<file path="src/rtl/hazard_pkg.sv">
// Shared types for the rv32 hazard/forwarding controller: FSM states,
// operand-source select codes and branch funct3 codes.
package hazard_pkg;

    typedef enum logic [1:0] {
        RUN      = 2'd0,
        LD_STALL = 2'd1,
        FLUSH    = 2'd2
    } hz_state_t;

    localparam logic [1:0] FWD_RF  = 2'd0;
    localparam logic [1:0] FWD_EXE = 2'd1;
    localparam logic [1:0] FWD_ACC = 2'd2;
    localparam logic [1:0] FWD_WB  = 2'd3;

    localparam logic [2:0] F3_BEQ  = 3'b000;
    localparam logic [2:0] F3_BNE  = 3'b001;
    localparam logic [2:0] F3_BLT  = 3'b100;
    localparam logic [2:0] F3_BGE  = 3'b101;
    localparam logic [2:0] F3_BLTU = 3'b110;
    localparam logic [2:0] F3_BGEU = 3'b111;

endpackage

</file>
<file path="src/rtl/hazard_fwd_ctl_br_cond.sv">
// Branch condition evaluator: decodes funct3 and compares two XLEN operands.
// Reserved codes (010/011) evaluate false.
module br_cond
    import hazard_pkg::*;
#(
    parameter int XLEN = 32
) (
    input  logic [2:0]      funct3,
    input  logic [XLEN-1:0] a,
    input  logic [XLEN-1:0] b,
    output logic            cond
);

    always_comb begin
        cond = 1'b0;
        case (funct3)
            F3_BEQ:  cond = (a == b);
            F3_BNE:  cond = (a != b);
            F3_BLT:  cond = ($signed(a) <  $signed(b));
            F3_BGE:  cond = ($signed(a) >= $signed(b));
            F3_BLTU: cond = (a <  b);
            F3_BGEU: cond = (a >= b);
            default: cond = 1'b0;
        endcase
    end

endmodule

</file>
<file path="src/rtl/hazard_fwd_ctl.sv">
// Hazard/forwarding controller: same-cycle operand forwarding, load-use stall,
// branch redirect with multi-cycle flush. Optional HAZARD_PERF_CNT_EN adds counters.
module hazard_fwd_ctl
    import hazard_pkg::*;
#(
    parameter int XLEN        = 32,
    parameter int REG_AW      = 5,
    parameter int LOAD_LAT    = 1,
    parameter int FLUSH_DEPTH = 2
) (
    input  logic              clk,
    input  logic              rst,
    input  logic [REG_AW-1:0] de_rs1,
    input  logic [REG_AW-1:0] de_rs2,
    input  logic              de_rs1_used,
    input  logic              de_rs2_used,
    input  logic [XLEN-1:0]   de_data_a,
    input  logic [XLEN-1:0]   de_data_b,
    input  logic [REG_AW-1:0] exe_rd,
    input  logic [REG_AW-1:0] acc_rd,
    input  logic [REG_AW-1:0] wb_rd,
    input  logic              exe_we,
    input  logic              acc_we,
    input  logic              wb_we,
    input  logic              exe_is_load,
    input  logic              acc_is_load,
    input  logic [XLEN-1:0]   exe_result,
    input  logic [XLEN-1:0]   acc_alu,
    input  logic [XLEN-1:0]   acc_dmem,
    input  logic [XLEN-1:0]   wb_data,
    input  logic              exe_is_branch,
    input  logic              exe_is_jump,
    input  logic [2:0]        exe_funct3,
    input  logic [XLEN-1:0]   exe_op_a,
    input  logic [XLEN-1:0]   exe_op_b,
    input  logic [XLEN-1:0]   exe_target,
    output logic [XLEN-1:0]   fwd_a,
    output logic [XLEN-1:0]   fwd_b,
    output logic [1:0]        fwd_sel_a,
    output logic [1:0]        fwd_sel_b,
    output logic              stall,
    output logic              flush,
    output logic              pc_sel,
    output logic [XLEN-1:0]   pc_target,
    output logic [1:0]        dbg_state
`ifdef HAZARD_PERF_CNT_EN
    ,
    output logic [31:0]       perf_stall_cnt,
    output logic [31:0]       perf_flush_cnt
`endif
);

    localparam logic [2:0] FLUSH_RELOAD = 3'(FLUSH_DEPTH - 1);
    localparam logic [2:0] LD_RELOAD    = 3'(LOAD_LAT - 1);

    // Highest-priority younger producer wins; a load still in exe cannot forward.
    function automatic logic [XLEN+1:0] pick_src(
        input logic              used,
        input logic [REG_AW-1:0] rs,
        input logic [XLEN-1:0]   rf_val
    );
        logic live;
        live = used && (rs != '0);
        if (live && exe_we && (exe_rd == rs) && !exe_is_load)
            return {FWD_EXE, exe_result};
        else if (live && acc_we && (acc_rd == rs))
            return {FWD_ACC, acc_is_load ? acc_dmem : acc_alu};
        else if (live && wb_we && (wb_rd == rs))
            return {FWD_WB, wb_data};
        else
            return {FWD_RF, rf_val};
    endfunction

    always_comb {fwd_sel_a, fwd_a} = pick_src(de_rs1_used, de_rs1, de_data_a);
    always_comb {fwd_sel_b, fwd_b} = pick_src(de_rs2_used, de_rs2, de_data_b);

    logic lu_a, lu_b, load_use, br_true, taken;

    assign lu_a     = de_rs1_used && (de_rs1 != '0) && exe_we && (exe_rd == de_rs1);
    assign lu_b     = de_rs2_used && (de_rs2 != '0) && exe_we && (exe_rd == de_rs2);
    assign load_use = exe_is_load && (lu_a || lu_b);

    br_cond #(.XLEN(XLEN)) u_br_cond (
        .funct3 (exe_funct3),
        .a      (exe_op_a),
        .b      (exe_op_b),
        .cond   (br_true)
    );

    assign taken = exe_is_jump || (exe_is_branch && br_true);

    hz_state_t       state, state_n;
    logic [2:0]      cnt, cnt_n;
    logic            raw_stall, raw_flush, raw_pc_sel;
    logic [XLEN-1:0] raw_target;

    always_ff @(posedge clk) begin
        if (rst) begin
            state <= RUN;
            cnt   <= '0;
        end else begin
            state <= state_n;
            cnt   <= cnt_n;
        end
    end

    always_comb begin
        state_n    = state;
        cnt_n      = cnt;
        raw_stall  = 1'b0;
        raw_flush  = 1'b0;
        raw_pc_sel = 1'b0;
        raw_target = '0;
        case (state)
            FLUSH: begin
                raw_flush = 1'b1;
                if (cnt <= 3'd1) begin
                    state_n = RUN;
                    cnt_n   = '0;
                end else begin
                    cnt_n = cnt - 3'd1;
                end
            end
            default: begin
                // RUN and LD_STALL: a taken control transfer always wins over stalling.
                if (taken) begin
                    raw_pc_sel = 1'b1;
                    raw_target = exe_target;
                    raw_flush  = 1'b1;
                    if (FLUSH_DEPTH > 1) begin
                        state_n = FLUSH;
                        cnt_n   = FLUSH_RELOAD;
                    end else begin
                        state_n = RUN;
                        cnt_n   = '0;
                    end
                end else if (state == LD_STALL) begin
                    raw_stall = 1'b1;
                    if (cnt <= 3'd1) begin
                        state_n = RUN;
                        cnt_n   = '0;
                    end else begin
                        cnt_n = cnt - 3'd1;
                    end
                end else if (load_use) begin
                    raw_stall = 1'b1;
                    if (LOAD_LAT > 1) begin
                        state_n = LD_STALL;
                        cnt_n   = LD_RELOAD;
                    end
                end
            end
        endcase
    end

    // Control outputs are forced quiet while reset is held, whatever the state.
    assign stall     = raw_stall  && !rst;
    assign flush     = raw_flush  && !rst;
    assign pc_sel    = raw_pc_sel && !rst;
    assign pc_target = rst ? '0 : raw_target;
    assign dbg_state = state;

`ifdef HAZARD_PERF_CNT_EN
    always_ff @(posedge clk) begin
        if (rst) begin
            perf_stall_cnt <= '0;
            perf_flush_cnt <= '0;
        end else begin
            if (stall && (perf_stall_cnt != '1))
                perf_stall_cnt <= perf_stall_cnt + 32'd1;
            if (flush && (perf_flush_cnt != '1))
                perf_flush_cnt <= perf_flush_cnt + 32'd1;
        end
    end
`endif

endmodule

</file>
<file path="config.mk">
export PLATFORM = asap7
export DESIGN_NAME = hazard_fwd_ctl
export DESIGN_NICKNAME = d
export VERILOG_FILES = /design/src/rtl/hazard_pkg.sv /design/src/rtl/hazard_fwd_ctl_br_cond.sv /design/src/rtl/hazard_fwd_ctl.sv
export SDC_FILE = /design/constraint.sdc
export NUM_CORES = 1
export LEC_CHECK = 0
export BUFFER_PORTS_ARGS = -buffer_cell BUFx2_ASAP7_75t_R
export CORE_ASPECT_RATIO = 1.5
export CORE_MARGIN = 2.5
export CORE_UTILIZATION = 40
export CORNER = TC
export DETAILED_ROUTE_END_ITERATION = 8
export PLACE_DENSITY_LB_ADDON = 0.2
export SLEW_MARGIN = 10
export SYNTH_ARGS = -nofsm -noshare
export SYNTH_HDL_FRONTEND = slang
export SYNTH_SLANG_ARGS = --single-unit
</file>
<file path="constraint.sdc">
# times in ps, capacitances in fF
create_clock -name clk -period 540 [get_ports clk]
set_input_delay 108 -clock clk [delete_from_list [all_inputs] [get_ports clk]]
set_output_delay 108 -clock clk [all_outputs]
set_load 1 [all_outputs]
</file>
Word level (Yosys, flattened, before mapping)
Index checks and enable logic that the tools add are counted.

word-level totals
  register bits after elaboration = 5
  input port bits = 327
  output and inout bits = 105
  word-level logic and storage cells = 78

cells by class
  add/sub/neg operators = 1
  magnitude comparators = 5
  equal/unequal tests = 15
  multiplexer cells = 26
  reductions and logical operators = 29

operators with widths
  cell                 count
  $mux 34              6
  $mux 32              4
  $ge 32x32->1         2
  $lt 32x32->1         2
  $eq 32x32->1         1
  $ne 32x32->1         1
  $eq 5x5->1           6
  $logic_and 1x1->1    21
  $eq 3x3->1 const B   4
  $mux 3               4
  $reduce_bool 5->1    2
  $mux 2               4
  $mux 1               7
  $pmux 1 s6           1
  $eq 3x1->1 const B   1
  $le 3x1->1 const B   1
  $logic_not 3->1      1
  $reduce_bool 3->1    1
  $sub 3x1->3 const B  1
  $eq 2x1->1 const B   1
  $eq 2x2->1 const B   1
  $logic_not 1->1      2
  $logic_or 1x1->1     2

Logic depth before layout (Yosys ltp)
Gate-level depths: netlist of the first run.

  depth after elaboration = 11
  gate-level depth with buffers = 12
  gate-level depth less buffers = 10

Modules after synthesis
From an unflattened synthesis of the first run, not the netlist that was laid out.

second synthesis, totals
  cell total of the unflattened synthesis = 775
  area, all modules = 76.093 µm²

modules (own cells, without submodules)
  module          instances  cells each  area an instance (µm²)  seq. area each (µm²)
  hazard_fwd_ctl  1          582         55.564                  1.458
  br_cond         1          193         20.529                  0.000

Worst setup path before layout of the first run
No wires, ideal clock.

  path kind = input-to-output
  start point = in exe_op_a[15]
  end point = out pc_target[22]
  arrival time = 443.7 ps
  required time = 432.0 ps
  slack = -11.7 ps
  cell stages on the path = 12
  path buffers = 2
  cells stage by stage = BUFx3 > XNOR2x2 > AND4x1 > AND4x1 > AND3x1 > AO22x1 > OA21x2 > OR2x2 > OA31x2 > OA21x2 > BUFx12f > AND2x4

on the way
  cells in the longest elaborated chain, start to end = 7
  elaborated cells on any way between the ends = 12
  classes of those cells = order compare (4); eq/ne (2); mux (4); reduce/logical (2)

ends and longest elaborated chain
  what                                  line                          text
  start, declared                       hazard_fwd_ctl.sv:34          input logic [XLEN-1:0] exe_op_a,
  $ge 32x32->1 (tied with other cells)  hazard_fwd_ctl_br_cond.sv:22  F3_BGEU: cond = (a >= b);
  $pmux 1 s6 *                          hazard_fwd_ctl_br_cond.sv:16  case (funct3)
  $logic_and 1x1->1 *                   hazard_fwd_ctl.sv:90          assign taken = exe_is_jump || (exe_is_branch && br_true);
  $logic_or 1x1->1 *                    hazard_fwd_ctl.sv:90
  $mux 32 *                             hazard_fwd_ctl.sv:126         if (taken) begin
  $mux 32 *                             hazard_fwd_ctl.sv:114         case (state)
  $mux 32 *                             hazard_fwd_ctl.sv:160         assign pc_target = rst ? '0 : raw_target;
  end, declared                         hazard_fwd_ctl.sv:44          output logic [XLEN-1:0] pc_target,

Every way passes the cells marked *; elsewhere a longest branch is shown, timed or not.

Worst setup path in the final report of the first run
  start point = in exe_op_a[27]
  end point = out pc_target[10]

Same word-level chain as after synthesis.

==> results.txt, run 1 <==
Die width - 16.6 microns
FILL cells - 1169
Initial core utilization - 41.1%
Final hold vios - 0
Synth Net Count - 1105
Sw Pwr - 0.0000858 W
Area grow syn2layout - 54.0%
Routed M2 length - 1.16 mm
CORE AREA - 197 sq um
First-pass GRT wire length - 5.59 mm
Area leader, netlist - AO21x1
Post-route ant nets - 0
Final WS setup - -37.7 ps
Count leader, synth - AO21x1
Mapped cell area - 80.9 sq um
Hold WC Path Type - flip-flop to flip-flop
Fmax achieved - 1730 MHz
Post-route setup TNS - -1148 ps
CTS tree - done
Die Height - 22.4 microns
Setup slack, reg-to-reg - 306 ps
Worst rel slew slack - 64.6%
Worst hold path depth - 1
Worst Tran Pin Value - 113 ps
M4 wire len - 812 microns
IO Pins - 432
Sequential fraction of design power - 5.0%
R2R depth - 7
Routed wire length - 4.05 mm
Vias in the first global route - 8814
TritonCTS Buffers - 3
Crit-path cells - BUFx12f > XNOR2x2 > AND4x2 > AND5x2 > AND3x1 > XNOR2x1 > AND3x1 > OR2x2 > OA31x2 > OA21x2 > BUFx6f > AND2x4 > BUFx6f
Initial DRC Count - 225
Clk pwr share - 6.9%
Rows - 63
Internal - 0.000157 W
WP data required - 432 ps
Routed vias/inst - 7.01
Skew final - 1.13 ps
Final HPWL from detailed placement - 3.47 mm
Buf+Inv Stages, Crit Path - 3
Startpoint Class - input pin
Worst-skew pair later-pin latency - 46 ps
Slew Viols, Final - 0
M3 wire length - 1.67 mm
Avg Inst Size Synth - 0.104 sq um
Hold endpoint - cnt[2]
Cell chosen for the clock root - BUFx4
Synth warnings - 1
Placed Area - 119 sq um
Seq/Total Area, Yosys - 1.80%
Global-route usage over all layers - 12.2%
H-Tree Depth - 1
Netlist cell types - 40
Power per cell area - 1950 nW/um^2
Beginning of the worst hold path - cnt[2]
Clock Pin Slew Worst Setup and Hold Paths - 12 ps
Synthesized instance count - 778
CP Capture Type - output port
Ys async rst share - 0%
Critical path peak fanout - 7
Final Cell Area - 125 sq um
PortBufs - 431
Synth cell count leaders - AO21x1, AND2x2, OR2x2, OA211x2, INVx1
R2r endpoint - cnt[1]
Period minus WS final - 578 ps
Max incr delay on CP - 45 ps
Post-DR wirelength/cell - 2.96 microns
Pin count of the biggest net entering global routing - 35
Final setup fails - 35
Detailed Routing Iterations Pass 1 - 4
CP top delay family - simple AND/OR/NAND/NOR gates
Worst Path Class, Setup - input pin to output port
CTS Buffer Depth - 2
Failing checks - setup timing
Crit path max-delay cell type - AND5x2
Outcome - complete, but fails checks
Diodes inserted - 0
Congestion Overflow GR - 0
Ys flop type - DFFHQNx1
Overall via count from detail_route - 9590
Switch share - 35.4%
Synth Register Bits - 5
Final period utilization - 107%
Leakage power - 127 nW
Share of the synthesized area in the top cell type - 19.5%
Fraction of layout cells with a size suffix above 1 - 72.6%
Comb power frac - 88.1%
RSZ-0062 raised after global routing - yes
Final net count - 1571
CTS sink cnt - 5
Max-cap violations - 0
Worst vdd ir - 0.00101 V
Area of the die - 372 sq um
Remaining DRCs - 0
Critical Path AT - 470 ps
Hold-fix buffers at CTS - 0
Top cells by area, synth - AO21x1, AND2x2, OA211x2, OR2x2, XNOR2x2
RR Startpoint - dbg_state[1]
Final hold slack - 65.4 ps
Routability cong. - 0.602
[power groups by stage]
| stage | sequential (W) | clock (W) | combinational, W |
|---|---|---|---|
| after floorplan | 0.0000124 | 0 | 0.000113 |
| after global placement | 0.0000124 | 0 | 0.000198 |
| after detailed placement | 0.0000125 | 0 | 0.000199 |
| after CTS | 0.0000122 | 0.0000168 | 0.000209 |
| after global routing | 0.0000122 | 0.0000175 | 0.000222 |
| final | 0.0000122 | 0.0000168 | 0.000214 |
[what timing repair did]
action,in CTS,in global routing
cloned,3,0
setup endpoints to repair,35,35
setup buffers,0,4
pin swaps,38,36
gates resized for setup,88,63
[final cells by class]
type | instances | area (sq um) | share of cell area, %
inverters | 50 | 2.19 | 1.76
multi-input cells | 676 | 73.6 | 59.1
well taps | 126 | 3.67 | 2.95
clock buffers | 4 | 0.379 | 0.304
repair buffers | 508 | 43.2 | 34.7
flip-flops and latches | 5 | 1.46 | 1.17
[cells in the final DEF, fill, tap and decap left out, types with 3 or more instances in the layout]
cell,n
DFFHQNx1,5
AO31x2,15
NOR2x1,3
BUFx6f,55
OR2x2,73
AO21x1,180
XOR2x2,26
BUFx4,3
OA31x2,3
NOR3x1,4
MAJx2,7
AND2x4,32
BUFx3,73
OA211x2,67
OR3x1,9
AND4x1,17
INVx1,50
BUFx2,363
AO221x1,4
AO32x1,8
AO22x1,7
AND2x2,112
OAI21x1,4
XNOR2x1,4
XNOR2x2,33
BUFx4f,16
OA21x2,13
AND3x1,10
OR4x1,10
NAND2x1,16
[worst max-delay path by stage]
stage	depth (start not counted)	end	startpoint	slack, ps
2_1_floorplan	11	pc_target[22]	exe_op_b[27]	-11
3_3_place_gp	13	pc_target[26]	exe_op_b[23]	-44
6_report	13	pc_target[10]	exe_op_a[27]	-38
5_1_grt	13	pc_target[10]	exe_op_a[27]	-47
3_5_place_dp	13	pc_target[22]	exe_op_a[22]	-46
4_1_cts	13	pc_target[22]	exe_op_a[27]	-41
[flip-flops by register name (all words and copies together), names as in the netlist]
signal	flops
cnt	3
dbg_state	2
[cells by family (layout without fill, tap and decap cells)]
logic type               Yosys count  count (layout)  synth area share [%]
buffers and inverters             97             562                  7.66
XOR/XNOR                          63              63                  12.6
AND/OR/NAND/NOR                  293             293                  35.0
flip-flops                         5               5                  1.80
AO/OA/AOI/OAI                    313             313                  41.9
adder cells (fa/ha/maj)            7               7                  1.14
[per-layer routing]
| metal | part of all wire, % | global-route usage, % |
|---|---|---|
| M7 | 0 | 0 |
| M6 | 0 | 0 |
| M5 | 10 | 7.31 |
| M4 | 20 | 10.8 |
| M3 | 41 | 22.5 |
| M2 | 29 | 20.2 |
[worst register-to-register path, stage delays in order (launching register included)]
cell	delay (ps)
DFFHQNx1	55
INVx1	22
NAND2x1	35
NAND2x1	21
AND2x2	24
OAI22x1	13
AND2x2	23
AND4x1	30
[metrics by stage]
step                      instances  util (%)  worst slack (ps)  power (W)
final                          1369      63.3             -37.7   0.000243
after global routing           1369      63.3             -47.4   0.000252
after CTS                      1365      62.3             -40.9   0.000238
after detailed placement       1358      60.5             -45.7   0.000212
after global placement         1358      60.5             -43.8   0.000210
after floorplan                 778         -             -10.7   0.000126
Note: power is estimated with default switching activity, not from simulation.
==> run 2: changes to the inputs <==
--- a/config.mk
+++ b/config.mk
@@ -6,13 +6,14 @@
 export NUM_CORES = 1
 export LEC_CHECK = 0
 export BUFFER_PORTS_ARGS = -buffer_cell BUFx2_ASAP7_75t_R
-export CORE_ASPECT_RATIO = 1.5
+export CORE_ASPECT_RATIO = 0.9
 export CORE_MARGIN = 2.5
 export CORE_UTILIZATION = 40
 export CORNER = TC
+export CTS_CLUSTER_SIZE = 24
 export DETAILED_ROUTE_END_ITERATION = 8
 export PLACE_DENSITY_LB_ADDON = 0.2
-export SLEW_MARGIN = 10
+export SLEW_MARGIN = 20
 export SYNTH_ARGS = -nofsm -noshare
 export SYNTH_HDL_FRONTEND = slang
 export SYNTH_SLANG_ARGS = --single-unit
==> run 2 against run 1 <==
The flow still finishes with violations (setup timing). Sequential power about the same. Core utilization down 1.2 points. Combinational power down 2%. Power down 1.7%. Critical path type unchanged. Cell area down 1.5%. Via count up 0.40%. Sequential share of layout area about the same. Final cell count down 2.1%. Worst hold slack worse by 0.60 ps. Clock-buffer cell count unchanged. Flip-flop and latch count unchanged.
==> results.txt, run 2 (synthesis gave the netlist of run 1 again) <==
First-pass GRT wire length - 5.53 mm
Overall via count from detail_route - 9628
Routed vias/inst - 7.19
Area grow syn2layout - 51.7%
IO Pins - 432
CP top delay family - simple AND/OR/NAND/NOR gates
Initial core utilization - 41.0%
Power per cell area - 1950 nW/um^2
Slew Viols, Final - 0
Biggest register - cnt
Max-cap violations - 0
Crit path max-delay cell type - AND5x2
Final HPWL from detailed placement - 3.34 mm
Max reg flops - 3
Post-DR wirelength/cell - 2.92 microns
M3 wire length - 1.56 mm
Die Height - 18.5 microns
Congestion Overflow GR - 0
CP Capture Type - output port
Global-route usage over all layers - 12.0%
Final net count - 1570
Die width - 20.0 microns
Buf+Inv Stages, Crit Path - 3
Skew final - 1.04 ps
Detailed Routing Iterations Pass 1 - 4
Final setup fails - 35
WP data required - 432 ps
Clock Pin Slew Worst Setup and Hold Paths - 11 ps
H-Tree Depth - 1
Diodes inserted - 0
Area of the multi-input gates - 73.6 sq um
Most common cell after layout, fill and taps aside - BUFx2
Worst vdd ir - 0.000809 V
Final period utilization - 107%
Cell chosen for the clock root - BUFx4
Failing checks - setup timing
Max incr delay on CP - 41 ps
Worst Path Class, Setup - input pin to output port
TritonCTS Buffers - 3
Crit-path cells - BUFx2 > XNOR2x2 > AND3x2 > AND5x2 > AND3x1 > XNOR2x1 > AND3x1 > OR2x2 > OA31x2 > OA21x2 > BUFx6f > AND2x4 > BUFx6f
Pin count of the biggest net entering global routing - 35
Post-route ant nets - 0
Initial DRC Count - 201
Vias in the first global route - 8739
Remaining DRCs - 0
CORE AREA - 197 sq um
Period minus WS final - 580 ps
CTS Buffer Depth - 2
Most frequent cells in the layout - BUFx2, AO21x1, AND2x2
Worst Tran Pin Value - 110 ps
Worst-skew pair later-pin latency - 45 ps
Rows - 49
PortBufs - 431
Worst rel slew slack - 65.8%
CTS sink cnt - 5
M4 wire len - 737 microns
Critical path peak fanout - 8
RSZ-0062 raised after global routing - yes
Post-route setup TNS - -1231 ps
FILL cells - 1202
Hold WC Path Type - flip-flop to flip-flop
Routed wire length - 3.91 mm
Pwr Total - 0.000239 W
CTS tree - done
Critical Path AT - 472 ps
Final WS setup - -40.2 ps
Fmax achieved - 1720 MHz
Startpoint Class - input pin
Final hold vios - 0
Leakage power - 125 nW
Routed M2 length - 1.17 mm
Area of the die - 370 sq um
Routability cong. - 0.598
Outcome - complete, but fails checks
Register Area - 1.46 sq um
Fraction of layout cells with a size suffix above 1 - 72.6%
run 2: cell types whose count changed in the layout (fill, tap and decap cells not counted):
cell	delta
BUFx4f	-12
AND3x2	+1
BUFx6f	-7
AND3x1	-1
BUFx2	+16
BUFx3	+2
run 2: worst paths after layout:
| path | from | to | slack [ps] | cells after the start |
|---|---|---|---|---|
| worst max-delay path | exe_op_a[26] | pc_target[28] | -40 | 13 |
| worst min-delay path | cnt[2] | cnt[2] | 65 | 1 |
| worst max register to register | dbg_state[1] | cnt[1] | 306 | 7 |
| worst min register to register | cnt[2] | cnt[2] | 65 | 1 |
run 2: area by class of cell:
cell class	instances	share of cell area (%)
flip-flops and latches	5	1.19
clock buffers	4	0.309
repair buffers	507	34.3
multi-input cells	676	60.1
well taps	98	2.33
inverters	50	1.78
run 2: routing by layer:
layer  track usage [%]  part of all wire, %  vias to the layer above
M7                   0                    0                        -
M6                   0                    0                        0
M5                7.54                   11                        0
M4                9.36                   19                      262
M3                21.1                   40                      920
M2                21.6                   30                     4744
M1                   -                    -                     3702
run 2: through the flow:
stage	cell area, sq um	std cells	util, %	hold WS [ps]	setup WS [ps]
5_1_grt	123	1340	62.2	67.7	-49.7
4_1_cts	121	1334	61.5	64.6	-41.8
3_5_place_dp	118	1325	59.6	64.4	-45.9
3_3_place_gp	118	1325	59.6	64.3	-43.1
6_report	123	1340	62.2	64.8	-40.2
2_1_floorplan	80.9	778	-	59.9	-10.7
run 2: what timing repair did:
item,CTS,global route
setup buffers,3,6
hold buffers,0,0
cloned,2,0
pin swaps,37,33
setup endpoints to repair,35,35
resized for setup,82,31
run 2: report_power, final:
group,internal [W],leakage (nW),switching [W]
sequential,0.0000117,1.11,0.000000497
clock,0.0000117,0.426,0.00000442
combinational,0.000131,123,0.0000789
==> run 3: changes to the inputs <==
--- a/config.mk
+++ b/config.mk
@@ -7,7 +7,7 @@
 export LEC_CHECK = 0
 export BUFFER_PORTS_ARGS = -buffer_cell BUFx2_ASAP7_75t_R
 export CORE_ASPECT_RATIO = 0.9
-export CORE_MARGIN = 2.5
+export CORE_MARGIN = 1
 export CORE_UTILIZATION = 40
 export CORNER = TC
 export CTS_CLUSTER_SIZE = 24
==> constraint.sdc (replaced) <==
# times in ps, capacitances in fF
create_clock -name clk -period 510 [get_ports clk]
set_input_delay 102 -clock clk [delete_from_list [all_inputs] [get_ports clk]]
set_output_delay 102 -clock clk [all_outputs]
set_load 1 [all_outputs]
==> run 3 against run 2 <==
The run still ends with setup timing unresolved. Clock power rose by 11%. Core utilization barely moved. First-iteration DRC count fell by 23%. Sequential power rose by 6%. Clock skew rose by 0.13 ps. Sequential share of layout area barely moved. Flip-flop and latch count did not move. Final cell count fell by 0.45%. Die area fell by 29%. Via count fell by 0.70%. Critical path type unchanged. Critical endpoint is now pc_target[15].
==> results.txt, run 3 (synthesis gave the netlist of run 1 again) <==
Outcome - complete, but fails checks
Failing checks - setup timing
Vias in the first global route - 8947
Pwr Total - 0.000253 W
Worst hold path depth - 1
Final Cell Area - 123 sq um
Congestion Overflow GR - 0
Final net count - 1564
Die width - 17.0 microns
Hold endpoint - cnt[2]
FILL cells - 1177
Dpl ws - -53.6 ps
CTS tree - done
Worst Tran Pin Value - 86.9 ps
Critical path origin - exe_op_a[22]
Setup slack, reg-to-reg - 275 ps
Worst vdd ir - 0.000717 V
Routability cong. - 0.625
Worst rel slew slack - 72.9%
CTS Buffer Depth - 2
Overall via count from detail_route - 9561
Dpl cells - 1326
Routed wire length - 3.21 mm
Period minus WS final - 560 ps
Remaining DRCs - 0
Critical path peak fanout - 8
Rows - 49
Hold WC Path Type - flip-flop to flip-flop
Pin count of the biggest net entering global routing - 35
Worst Path Class, Setup - input pin to output port
Cell chosen for the clock root - BUFx4
Power per cell area - 2060 nW/um^2
Detailed Routing Iterations Pass 1 - 4
Final WS setup - -49.8 ps
Area of the die - 263 sq um
CTS sink cnt - 5
Register Area - 1.46 sq um
Initial core utilization - 40.9%
RR Startpoint - dbg_state[1]
Skew final - 1.16 ps
Final period utilization - 110%
Final HPWL from detailed placement - 2.67 mm
Diodes inserted - 0
Initial DRC Count - 155
Max reg flops - 3
Placed Area - 118 sq um
RSZ-0062 raised after global routing - yes
Worst-skew pair later-pin latency - 45 ps
First-pass GRT wire length - 4.72 mm
CP Capture Type - output port
H-Tree Depth - 1
Area grow syn2layout - 52.2%
Global-route usage over all layers - 14.0%
Startpoint Class - input pin
Most frequent cells in the layout - BUFx2, AO21x1, AND2x2
Hold-fix buffers at CTS - 0
R2R depth - 7
Biggest register - cnt
TritonCTS Buffers - 3
R2r endpoint - cnt[1]
Critical Path AT - 458 ps
Post-route ant nets - 0
Most common cell after layout, fill and taps aside - BUFx2
Post-route setup TNS - -1624 ps
PortBufs - 431
Die Height - 15.5 microns
WP data required - 408 ps
Routed vias/inst - 7.17
Slew Viols, Final - 0
Beginning of the worst hold path - cnt[2]
Final setup fails - 35
Final hold vios - 0
Max-cap violations - 0
Fmax achieved - 1790 MHz
Clock Pin Slew Worst Setup and Hold Paths - 12 ps
Area of the multi-input gates - 73.7 sq um
Post-DR wirelength/cell - 2.40 microns
Final std cells w/o fill - 1334
Fraction of layout cells with a size suffix above 1 - 72.4%
IO Pins - 432
CORE AREA - 198 sq um
Leakage power - 126 nW
[run 3: metrics by stage]
| step | hold WS, ps | util (%) |
|---|---|---|
| floorplan | 59.9 | - |
| global route | 67.4 | 62.2 |
| detailed placement | 64.6 | 59.6 |
| global placement | 64.1 | 59.6 |
| CTS | 65.1 | 61.6 |
| finish | 65.0 | 62.2 |
[run 3: layer usage]
layer,up-vias,global-route usage (%),wire (microns)
M1,3689,-,-
M5,4,7.17,287
M7,-,0,0
M3,880,25.4,1340
M4,249,6.35,527
M6,0,0,0
M2,4739,29.9,1050
[run 3: worst max path at each step]
stage	endpoint	slack, ps
global route	pc_target[15]	-58
global placement	pc_target[0]	-52
detailed placement	pc_target[31]	-54
CTS	pc_target[12]	-51
finish	pc_target[15]	-50
floorplan	pc_target[22]	-28
[run 3: area by class of cell]
type / instances / share of cell area, %
Clock buffer: 4 / 0.308
Tap cell: 98 / 2.32
Multi-Input combinational cell: 676 / 59.9
Sequential cell: 5 / 1.18
Timing Repair Buffer: 501 / 34.5
Inverter: 50 / 1.78
[run 3: repair_timing]
action	in CTS	in global routing
resized for setup	106	30
pin swaps	0	41
setup endpoints to repair	35	35
setup buffers	1	1
cloned	2	0
endpoints found under the hold margin	0	0
[run 3: where the power goes]
part | switching [W] | leakage (nW) | internal [W] | total, W
Sequential | 0.000000550 | 1.11 | 0.0000123 | 0.0000129
Combinational | 0.0000826 | 124 | 0.000140 | 0.000222
Clock | 0.00000545 | 0.426 | 0.0000124 | 0.0000178
Total | 0.0000886 | 126 | 0.000165 | 0.000253
[run 3: critical path, cell delays in order]
cell     delay, ps
BUFx12f         13
XNOR2x2         32
AND4x1          35
AND5x2          43
AND3x1          30
XNOR2x1         23
AND3x1          28
OR2x2           21
OA31x2          27
OA21x2          36
BUFx6f          29
AND2x4          21
BUFx6f          15
